### config.mk
export PLATFORM = asap7
export DESIGN_NAME = fcvt_sched
export DESIGN_NICKNAME = d
export VERILOG_FILES = /design/src/rtl/fcvt_sched.sv
export SDC_FILE = /design/constraint.sdc
export NUM_CORES = 1
export LEC_CHECK = 0
export BUFFER_PORTS_ARGS = -buffer_cell BUFx2_ASAP7_75t_R
export CELL_PAD_IN_SITES_DETAIL_PLACEMENT = 0
export CELL_PAD_IN_SITES_GLOBAL_PLACEMENT = 1
export CORE_MARGIN = 1.2
export CORE_UTILIZATION = 25
export CORNER = WC
export CTS_BUF_LIST = BUFx8_ASAP7_75t_R
export DETAILED_ROUTE_END_ITERATION = 8
export GPL_TIMING_DRIVEN = 0
export HOLD_SLACK_MARGIN = 3.0
export PLACE_DENSITY_LB_ADDON = 0.1
export SYNTH_ARGS = -nofsm -noshare
export SYNTH_HDL_FRONTEND = slang
export SYNTH_SLANG_ARGS = --single-unit
### constraint.sdc
# times in ps, capacitances in fF
create_clock -name clk -period 468 [get_ports clk]
set_input_delay 93.6 -clock clk [delete_from_list [all_inputs] [get_ports clk]]
set_output_delay 93.6 -clock clk [all_outputs]
set_load 0.5 [all_outputs]
### src/rtl/fcvt_sched.sv
// Issue scheduler for the shared int-to-float converter: round-robin arbitration
// of two request ports, a 2-stage tag/format shadow pipeline, and valid/ready output.
module fcvt_sched #(
  parameter int unsigned TAG_W = 9
) (
  input  logic              clk,
  input  logic              rst,
  input  logic              flush,
  input  logic              req0_valid,
  input  logic              req1_valid,
  output logic              req0_ready,
  output logic              req1_ready,
  input  logic [64:0]       req0_A,
  input  logic [64:0]       req1_A,
  input  logic              req0_isS,
  input  logic              req1_isS,
  input  logic [1:0]        req0_fmt,
  input  logic [1:0]        req1_fmt,
  input  logic [TAG_W-1:0]  req0_tag,
  input  logic [TAG_W-1:0]  req1_tag,
  output logic              cv_en,
  output logic              cv_clkEn,
  output logic [64:0]       cv_A,
  output logic              cv_isS,
  output logic              cv_toSNG,
  output logic              cv_toDBL,
  output logic              cv_toEXT,
  input  logic [81:0]       cv_res,
  input  logic [1:0]        cv_rtyp,
  output logic              out_valid,
  input  logic              out_ready,
  output logic [81:0]       out_res,
  output logic [1:0]        out_rtyp,
  output logic [TAG_W-1:0]  out_tag,
  output logic              out_inv,
  output logic [1:0]        busy
);

  localparam logic [1:0] PTYPE_EXT = 2'd2;
  localparam logic [1:0] FMT_INV   = 2'd3;

  logic             s1_v_q, s1_v_d, s2_v_q, s2_v_d;
  logic             s1_inv_q, s1_inv_d, s2_inv_q, s2_inv_d;
  logic [TAG_W-1:0] s1_tag_q, s1_tag_d, s2_tag_q, s2_tag_d;
  logic             lp_q, lp_d;

  logic       stall, can_issue, gnt0, gnt1, gnt;
  logic [1:0] fmt_sel;

  assign stall     = s2_v_q & ~out_ready;
  assign can_issue = ~stall & ~flush & ~rst;
  // lp holds the last granted port; on contention the other port wins.
  assign gnt0      = can_issue & req0_valid & (~req1_valid | lp_q);
  assign gnt1      = can_issue & req1_valid & (~req0_valid | ~lp_q);
  assign gnt       = gnt0 | gnt1;
  assign fmt_sel   = gnt1 ? req1_fmt : req0_fmt;

  assign req0_ready = gnt0;
  assign req1_ready = gnt1;

  always_comb begin
    cv_en    = gnt;
    cv_clkEn = ~stall;
    cv_A     = '0;
    cv_isS   = 1'b0;
    cv_toSNG = 1'b0;
    cv_toDBL = 1'b0;
    cv_toEXT = 1'b0;
    if (gnt) begin
      cv_A     = gnt1 ? req1_A : req0_A;
      cv_isS   = gnt1 ? req1_isS : req0_isS;
      cv_toSNG = (fmt_sel == 2'd0);
      cv_toDBL = (fmt_sel == 2'd1);
      cv_toEXT = (fmt_sel == 2'd2);
    end
  end

  always_comb begin
    s1_v_d   = s1_v_q;
    s1_inv_d = s1_inv_q;
    s1_tag_d = s1_tag_q;
    s2_v_d   = s2_v_q;
    s2_inv_d = s2_inv_q;
    s2_tag_d = s2_tag_q;
    lp_d     = gnt ? gnt1 : lp_q;
    // Shadow stages move only when the converter's clock-enable is high.
    if (!stall) begin
      s1_v_d   = gnt;
      s1_inv_d = gnt & (fmt_sel == FMT_INV);
      s1_tag_d = gnt1 ? req1_tag : req0_tag;
      s2_v_d   = s1_v_q;
      s2_inv_d = s1_inv_q;
      s2_tag_d = s1_tag_q;
    end
    if (flush) begin
      s1_v_d = 1'b0;
      s2_v_d = 1'b0;
    end
  end

  always_ff @(posedge clk) begin
    if (rst) begin
      s1_v_q   <= 1'b0;
      s1_inv_q <= 1'b0;
      s1_tag_q <= '0;
      s2_v_q   <= 1'b0;
      s2_inv_q <= 1'b0;
      s2_tag_q <= '0;
      lp_q     <= 1'b1;
    end else begin
      s1_v_q   <= s1_v_d;
      s1_inv_q <= s1_inv_d;
      s1_tag_q <= s1_tag_d;
      s2_v_q   <= s2_v_d;
      s2_inv_q <= s2_inv_d;
      s2_tag_q <= s2_tag_d;
      lp_q     <= lp_d;
    end
  end

  always_comb begin
    out_valid = s2_v_q;
    out_inv   = s2_v_q & s2_inv_q;
    out_tag   = s2_v_q ? s2_tag_q : '0;
    out_res   = '0;
    out_rtyp  = '0;
    if (s2_v_q) begin
      out_res  = s2_inv_q ? '0 : cv_res;
      out_rtyp = s2_inv_q ? PTYPE_EXT : cv_rtyp;
    end
  end

  assign busy = {1'b0, s1_v_q} + {1'b0, s2_v_q};

endmodule
==> results of run 1 <==
[placed cells by master, fill, tap and decap left out, drive strengths merged]
cell / synthesis / final
AOI21: 8 / 8
OR2: 3 / 3
AND4: 1 / 1
NOR2: 13 / 13
OR3: 4 / 4
XOR2: 1 / 1
OR4: 1 / 1
OA21: 149 / 149
AND3: 151 / 151
OAI21: 2 / 2
AO33: 1 / 1
AO32: 9 / 9
AND2: 7 / 7
OA211: 12 / 12
BUF: 74 / 525
INV: 15 / 16
NAND2: 10 / 10
DFFHQN: 23 / 23
AO21: 2 / 2
AOI211: 6 / 6
[through the flow]
step / area (um2) / setup TNS, ps / worst slack [ps] / utilization (%) / hold slack (ps)
final: 95.60 / -3200 / -41.46 / 47.95 / 67.88
after global routing: 95.60 / -5583 / -59.21 / 47.95 / 68.58
after CTS: 88.73 / -2708 / -43.37 / 44.50 / 69.58
after detailed placement: 83.97 / -3817 / -67.82 / 42.11 / 88.18
after global placement: 83.97 / -3654 / -66.54 / 42.11 / 88.35
after floorplan: 50.83 / 0 / 23.41 / - / 85.99
[registers in the layout, indices dropped and copies added, names as in the netlist]
name       flops
lp_q           1
s1_inv_q       1
s1_tag_q       9
s1_v_q         1
out_valid      1
s2_inv_q       1
s2_tag_q       9
[worst max-delay path by stage]
stage / startpoint / end / slack (ps)
after floorplan: out_valid / cv_toDBL / 23
after global placement: req0_valid / cv_A[63] / -67
after detailed placement: req0_valid / cv_A[55] / -68
after CTS: out_valid / cv_A[36] / -43
after global routing: out_valid / cv_A[33] / -59
final: out_valid / cv_A[36] / -41
[power by group through the flow]
stage,clock network (mW),logic [mW],registers [mW]
floorplan,0,0.0463,0.0514
global placement,0,0.0878,0.0515
detailed placement,0,0.0885,0.0515
CTS,0.0339,0.0966,0.0499
global route,0.0354,0.105,0.0501
finish,0.0338,0.101,0.0499
[per-layer routing]
metal / vias to the layer above / wire [um]
M6: 4 / 5
M2: 3349 / 858
M3: 634 / 1104
M7: - / 0
M4: 257 / 421
M5: 4 / 362
M1: 2677 / -
[worst max-delay path, delay by kind of cell, from the launching register on]
kind	cells	cell delay [ps]
compound gates	1	35
buf+inv	5	162
flops	1	81
simple gates	3	68
[what timing repair did]
| action | in CTS | in global routing |
|---|---|---|
| endpoints found under the setup margin | 152 | 152 |
| gates resized for setup | 103 | 154 |
| setup buffers | 13 | 7 |
| cloned | 5 | 11 |
| endpoints found under the hold margin | 0 | 0 |
| pin swaps | 9 | 8 |
[synth_stat cells, drive strengths merged]
| cell type | count | area share, % |
|---|---|---|
| OA211 | 12 | 2.8 |
| AOI211 | 6 | 2.1 |
| AND2 | 7 | 1.2 |
| INV | 15 | 1.3 |
| OA21 | 149 | 30 |
| AO21 | 2 | 0.34 |
| OR2 | 3 | 0.69 |
| BUF | 74 | 12 |
| NAND2 | 10 | 1.7 |
| OR3 | 4 | 0.69 |
| AO33 | 1 | 0.29 |
| AO32 | 9 | 2.1 |
| AOI21 | 8 | 1.8 |
| OAI21 | 2 | 0.46 |
| OR4 | 1 | 0.20 |
| AND3 | 151 | 26 |
| DFFHQN | 23 | 13 |
| XOR2 | 1 | 0.32 |
| NOR2 | 13 | 2.5 |
| AND4 | 1 | 0.20 |
[cell families after synthesis]
family | count (synthesis) | share of synthesized area, %
AOI/OAI and AO/OA | 189 | 39.73
xor gates and xnor gates | 1 | 0.3155
DFF | 23 | 13.20
buffers and inverters | 89 | 13.60
and+or+nand+nor | 190 | 33.16
[area by class of cell]
class,instances,area (um2)
repair buffers,449,37.44
flip-flops and latches,23,6.707
plain buffers,73,9.696
well taps,104,3.033
clock inverters,1,0.08748
multi-input cells,380,37.32
clock buffers,3,0.5249
inverters,15,0.7873
fillers,1146,103.8
==> results.md, run 1 <==
- Outcome: finished, violations left
- Violated checks: negative setup slack
- WP data required: about 370 ps
- Power Density: between 1500 and 2000 nW/um2
- Synth Warn #: 1
- Vias in the first global route: just under 7,000
- TritonCTS clock tree: done
- RR Startpoint: out_valid
- Share of cells above drive strength 1: around three quarters
- Starting Density: 25.49%
- DRC: 0
- Hold_sp: rst
- WP data arrival: ~420 ps
- Highest net fanout along the worst path: 5
- Final setup vio count: between 100 and 150
- Global-route wire length before repair: a little under 4 mm
- Critical Path Sink Type: output port
- Ant. Diodes: 0
- Final wirelength: roughly 2.8 mm
- Final Power: around 0.18 mW
- Startpoint Class: flop
- Yosys cell types: 27
- Period utilization: 108.9%
- Starting DRT DRC Count: 66
- Worst R2R Path Depth: 9
- Worst skew pair latency: around 65 ps
- Die ar.: 277.5 um2
- Via-per-instance ratio: around 6.6
- Skew final: just under 2 ps
- Cell Int Power: roughly 0.13 mW
- Gp weighted congestion: 0.5991
- GRT busiest layer: M2
- Clock Power Share: between 10% and 20%
- Hpwl dp: between 2 and 2.5 mm
- M3 GRT Util: a little under a fifth
- CTS root buf: BUFx8
- Row count: 52
- Net count, final: about 1,200
- Tightest Pin Transition: 90.65 ps
- Seq/Total Area, Yosys: a little over an eighth
- Switching Share: 29.46%
- DR WL/cell: 2.627 um
- Seq cells post-synth: 23
- CTS H-tree depth: 1
- Vias after detailed routing: between 6,000 and 7,000
- GRT Residual Overflow: 0
- WHS Path Cells: 3
- Critical path class: flop to output port
- Final WS setup: -41.46 ps
- Detailed Routing Iterations Pass 1: 3
- Class of the worst hold path: input port to flop
- M2 Use GR: between 10% and 20%
- # port buffers: between 400 and 500
- Synthesized Nets: about 740
- Min cycle time layout: slightly above 500 ps
- Most frequent CP cell: BUFx6f
- Max clock buf depth: 2
- Highest Clock Rate: just under 2 GHz
- Slew headroom: between 70 and 80%
- Flop pwr share: between 20% and 30%
- Crit-path cells: BUFx6f > NOR2x2 > NOR2x2 > BUFx6f > BUFx6f > BUFx12f > AND3x1 > OA21x2 > BUFx2
- Chip Width: 16.66 um
- Gate power share: between 50% and 60%
- RSZ-0062 raised after global routing: yes
- TritonCTS Buffers: 3
- Largest net degree at the start of global routing: 15
- Die Span Y: between 15 and 20 um
- Slowest-stage cell, CP: DFFHQNx1
- # Max-Cap Violations: 0
- Worst-path clk slew: about 27 ps
- Largest stage delay, worst path: between 80 and 90 ps
- Synth Cell Area: between 50 and 60 um2
- Hold-fix buffers, CTS: 0
- Core area: between 150 and 200 um2
- Mapped Avg Cell Area: ~0.10 um2
- M4 Use GR: 8.130%
- Ports: a little over 400
- Hold worst-path end: s1_tag_q[0]
- Synthesized instance count: 492
- Critical R2R Capture: s1_inv_q
- Leakage power: around 1800 nW
- Placed insts: roughly 1,000
- Area growth syn-to-layout: 88.09%
- NetSw: ~0.054 mW
- Final hold vios: 0
- Reg2reg setup slack: between 70 and 80 ps
- # clock sinks: 23
- Antenna-violating nets left: 0
- Fin cells: roughly 1,000
- GRT Util Overall: between 10 and 15%
- Max Slew Vio Count: 0
- Max IR drop VDD: ~0.0011 V
(Power assumes the default switching activity.)
==> run 2: changes to the inputs <==
--- a/config.mk
+++ b/config.mk
@@ -9,7 +9,7 @@
 export CELL_PAD_IN_SITES_DETAIL_PLACEMENT = 0
 export CELL_PAD_IN_SITES_GLOBAL_PLACEMENT = 1
 export CORE_MARGIN = 1.2
-export CORE_UTILIZATION = 25
+export CORE_UTILIZATION = 27
 export CORNER = WC
 export CTS_BUF_LIST = BUFx8_ASAP7_75t_R
 export DETAILED_ROUTE_END_ITERATION = 8
==> constraint.sdc (replaced) <==
# times in ps, capacitances in fF
create_clock -name clk -period 650 [get_ports clk]
set_input_delay 130 -clock clk [delete_from_list [all_inputs] [get_ports clk]]
set_output_delay 130 -clock clk [all_outputs]
set_load 0.5 [all_outputs]
==> results.md, run 2 (same netlist as run 1, synthesis figures left out) <==
- Antenna-violating nets left: 0
- Final Power: 0.1232 mW
- Outcome: finished, final reports clean
- Fin Setup TNS: 0 ps
- FILL cells: approximately 1,100
- Class of the worst hold path: flop to flop
- GRT Util Overall: a little under an eighth
- Skew final: about 1.8 ps
- Critical path class: flop to output port
- Critical Path Sink Type: output port
- Starting DRT DRC Count: between 100 and 150
- Vias after detailed routing: 6,591
- Vias in the first global route: approximately 6,500
- Largest stage delay, worst path: slightly above 80 ps
- Leakage power: between 1000 and 1500 nW
- CTS root buf: BUFx8
- WP data arrival: between 400 and 500 ps
- Largest net degree at the start of global routing: 14
- Power Density: 1459 nW/um2
- M2 wire length: 799 um
- Gp weighted congestion: roughly 0.6
- Final wirelength: roughly 2.6 mm
- Max Slew Vio Count: 0
- Post-CTS sizing: 0
- Die ar.: about 260 um2
- Placed insts: between 1,000 and 1,500
- Ports: approximately 410
- Wire length on M4: 445 um
- Crit-path cells: BUFx6f > NOR2x2 > NOR2x2 > OAI21x1 > INVx2 > BUFx6f > BUFx3 > OA21x2 > BUFx2
- CTS H-tree depth: 1
- Slowest-stage cell, CP: DFFHQNx1
- TritonCTS clock tree: done
- Highest net fanout along the worst path: 10
- GRT Residual Overflow: 0
- Hold-fix buffers, CTS: 0
- Post-CTS Setup Inserts: 0
- Buffers and inverters on the worst path: 5
- Worst-path clk slew: ~24 ps
- Worst skew pair latency: 64 ps
- TritonCTS Buffers: 3
- Chip Width: 16.12 um
- Min cycle time layout: a little over 600 ps
- Hpwl dp: around 2.3 mm
- Startpoint Class: flop
- Period utilization: a little over nine tenths
- Core area: between 150 and 200 um2
- # clock sinks: 23
- DRC: 0
- # port buffers: about 410
- Slew headroom: 65.67%
- Max clock buf depth: 2
- Most common cell after layout, fill and taps aside: BUFx2
- Global-route wire length before repair: roughly 3.7 mm
- Row count: 50
- Final setup vio count: 0
- # Max-Cap Violations: 0
- Via-per-instance ratio: ~6.5
- Highest Clock Rate: approximately 1.6 GHz
- Max IR drop VDD: approximately 0.00077 V
- Fin util: a little under half
- Net count, final: roughly 1,200
- WP data required: between 500 and 600 ps
- RSZ-0062 raised after global routing: no
- Share of cells above drive strength 1: about three quarters
- Largest delay contributor family on the critical path: buffers and inverters
- WL M3: about 1.0 mm
- Starting Density: 27.56%
- Ant. Diodes: 0
- Final hold vios: 0
- Tightest Pin Transition: between 100 and 150 ps
- Detailed Routing Iterations Pass 1: 4
- DR WL/cell: around 2.6 um
- Die Span Y: approximately 16 um
- Fin cells: ~1,000
- Most frequent cells in the layout: BUFx2, AND3x1, OA21x2
- Area growth syn-to-layout: 66.12%
- Biggest regs: s1_tag_q: 9 flops, s2_tag_q: 9 flops
## run 2: changes by cell type in the layout (fill, tap and decap cells not counted), sizes merged
cell  change
BUF      -35
## run 2: cell type report
class | count | area, um2 | share of cell area (%)
plain buffers | 74 | 6.226 | 7.374
clock buffers | 3 | 0.5249 | 0.6217
clock inverters | 1 | 0.05832 | 0.06907
inverters | 15 | 0.6853 | 0.8116
multi-input cells | 380 | 37.21 | 44.07
flip-flops and latches | 23 | 6.707 | 7.943
well taps | 100 | 2.916 | 3.454
repair buffers | 413 | 30.11 | 35.66
## run 2: final timing paths
check | start | endpoint | slack (ps) | cells past startpoint
min | s1_tag_q[3] | s2_tag_q[3] | 88 | 1
max | out_valid | cv_A[52] | 32 | 9
min reg2reg | s1_tag_q[3] | s2_tag_q[3] | 88 | 1
max reg2reg | out_valid | lp_q | 268 | 8
## run 2: through the flow
step	hold WS (ps)	setup slack [ps]	instance area, um2
after floorplan	85.99	141.5	50.83
after global placement	88.03	42.18	83.85
after detailed placement	88.09	38.95	83.85
after CTS	88.56	28.00	84.43
after global routing	92.02	9.775	84.43
final	87.82	31.71	84.43
## run 2: metal layers
metal / part of all wire [%] / track usage [%] / vias to the layer above
M7: 0 / 0 / -
M6: 0 / 0 / 0
M5: 12 / 7.726 / 0
M4: 17 / 9.462 / 236
M3: 40 / 19.76 / 592
M2: 31 / 19.48 / 3156
M1: - / - / 2607
## run 2: power by group
| part | internal [mW] | switching, mW |
|---|---|---|
| clock network | 0.0126 | 0.0107 |
| registers | 0.0347 | 0.00130 |
| logic | 0.0379 | 0.0247 |
==> run 3: changes to the inputs <==
--- a/config.mk
+++ b/config.mk
@@ -11,7 +11,6 @@
 export CORE_MARGIN = 1.2
 export CORE_UTILIZATION = 27
 export CORNER = WC
-export CTS_BUF_LIST = BUFx8_ASAP7_75t_R
 export DETAILED_ROUTE_END_ITERATION = 8
 export GPL_TIMING_DRIVEN = 0
 export HOLD_SLACK_MARGIN = 3.0
@@ -19,3 +18,4 @@
 export SYNTH_ARGS = -nofsm -noshare
 export SYNTH_HDL_FRONTEND = slang
 export SYNTH_SLANG_ARGS = --single-unit
+export TNS_END_PERCENT = 20
==> results.md, run 3 (same netlist as run 1, synthesis figures left out) <==
- Outcome: finished, final reports clean
- Startpoint Class: flop
- GRT Residual Overflow: 0
- Crit-path cells: OAI21x1 > BUFx2 > BUFx2 > OA21x2 > OA21x2 > BUFx2
- Final setup vio count: 0
- Chip Width: ~16 um
- Ports: roughly 410
- Slowest-stage cell, CP: DFFHQNx1
- Gp weighted congestion: 0.6119
- Most common cell after layout, fill and taps aside: BUFx2
- Post-CTS sizing: 0
- Starting DRT DRC Count: 125
- WL M3: around 1.0 mm
- # Max-Cap Violations: 0
- Class of the worst hold path: flop to flop
- WP depth: 6
- Critical Path Source: lp_q
- Largest delay contributor family on the critical path: buffers and inverters
- Biggest regs: s1_tag_q: 9 flops, s2_tag_q: 9 flops
- M2 wire length: between 800 and 900 um
- Final wirelength: 2.598 mm
- Largest stage delay, worst path: ~110 ps
- Largest net degree at the start of global routing: 14
- Min cycle time layout: between 600 and 700 ps
- CTS H-tree depth: 1
- Detailed Routing Iterations Pass 1: 4
- Core area: 184.4 um2
- WHS Path Cells: 1
- Vias after detailed routing: about 6,600
- M2 Use GR: roughly 20%
- Reg2reg setup slack: ~270 ps
- Die ar.: about 260 um2
- Wire length on M4: 444 um
- Max IR drop VDD: slightly above 0.0007 V
- Die Span Y: roughly 16 um
- GRT Util Overall: between 10 and 15%
- Via-per-instance ratio: 6.513
- DRC: 0
- Worst-path clk slew: 38 ps
- Critical Path Sink Type: output port
- Highest net fanout along the worst path: 10
- Leakage power: ~1300 nW
- WP data arrival: 495 ps
- Fin Setup TNS: 0 ps
- CTS root buf: BUFx4
- RSZ-0062 raised after global routing: no
- # port buffers: 413
- Worst R2R Path Depth: 5
- M4 Use GR: under 10%
- M3 GRT Util: slightly below 20%
- Global-route wire length before repair: roughly 3.7 mm
- Max clock buf depth: 2
- DR WL/cell: about 2.6 um
- Starting Density: between 20% and 30%
- # clock sinks: 23
- Vias in the first global route: roughly 6,500
- Slew headroom: 65.83%
- Power Density: ~1400 nW/um2
- TritonCTS Buffers: 3
- Hpwl dp: between 2 and 2.5 mm
- TritonCTS clock tree: done
- Most frequent cells in the layout: BUFx2, AND3x1, OA21x2
- Ant. Diodes: 0
- Final hold vios: 0
- Net count, final: 1,160
- Worst skew pair latency: approximately 76 ps
- Share of cells above drive strength 1: around three quarters
- Period utilization: between 90% and 100%
- Antenna-violating nets left: 0
- Most frequent CP cell: BUFx2
- Critical path class: flop to output port
- Highest Clock Rate: between 1.5 and 2 GHz
- Area growth syn-to-layout: 66.84%
- Buffers and inverters on the worst path: 3
- Max Slew Vio Count: 0
- Skew final: 2.646 ps
- Hold_sp: s1_tag_q[3]
- Row count: 50
- Tightest Pin Transition: roughly 110 ps
- Final Power: approximately 0.12 mW
- RR Startpoint: lp_q
- GRT busiest layer: M3
- WP data required: between 500 and 600 ps
run 3: cell count changes in the layout (fill, tap and decap cells not counted), sizes merged:
cell | before | now
INV | 16 | 15
BUF | 490 | 497
run 3: worst paths after layout:
path,to
max,cv_A[59]
min reg2reg,s2_tag_q[3]
max reg2reg,s1_tag_q[5]
min,s2_tag_q[3]
run 3: cell type report:
| class | instances | area, um2 |
|---|---|---|
| Fill cell | 1128 | 99.64 |
| Inverter | 15 | 0.6853 |
| Clock buffer | 4 | 0.5103 |
| Multi-Input combinational cell | 380 | 37.21 |
| Buffer | 74 | 6.226 |
| Sequential cell | 23 | 6.707 |
| Tap cell | 100 | 2.916 |
| Timing Repair Buffer | 419 | 30.55 |
run 3: power by group:
part / switching (mW) / total [mW] / internal, mW
clock network: 0.0105 / 0.0221 / 0.0116
registers: 0.00130 / 0.0358 / 0.0344
logic: 0.0247 / 0.0639 / 0.0379
total: 0.0365 / 0.122 / 0.0840
run 3: layer usage:
layer  up-vias  share of wire, %
M1        2619                 -
M2        3176                31
M3         584                40
M4         232                17
M5           0                12
M6           0                 0
M7           -                 0
run 3: what timing repair did:
action | CTS | global route
hold buffers | 0 | 0
setup buffers | 0 | 6
endpoints found under the setup margin | 0 | 10
run 3: per-stage QoR:
| step | hold slack (ps) | utilization (%) | setup WS (ps) | std cells | instance area (um2) |
|---|---|---|---|---|---|
| finish | 87.79 | 45.98 | 24.51 | 1015 | 84.80 |
| global route | 89.02 | 45.98 | 8.435 | 1015 | 84.80 |
| CTS | 88.28 | 45.74 | 11.29 | 1009 | 84.36 |
| detailed placement | 88.09 | 45.46 | 38.95 | 1005 | 83.85 |
| global placement | 88.03 | 45.46 | 42.18 | 1005 | 83.85 |
| floorplan | 85.99 | - | 141.5 | 492 | 50.83 |
run 3: worst reg2reg max path, delay by kind of cell (launching register included):
kind	cells	stage delay [ps]
compound gates	3	156
buf+inv	2	99
flops	1	113
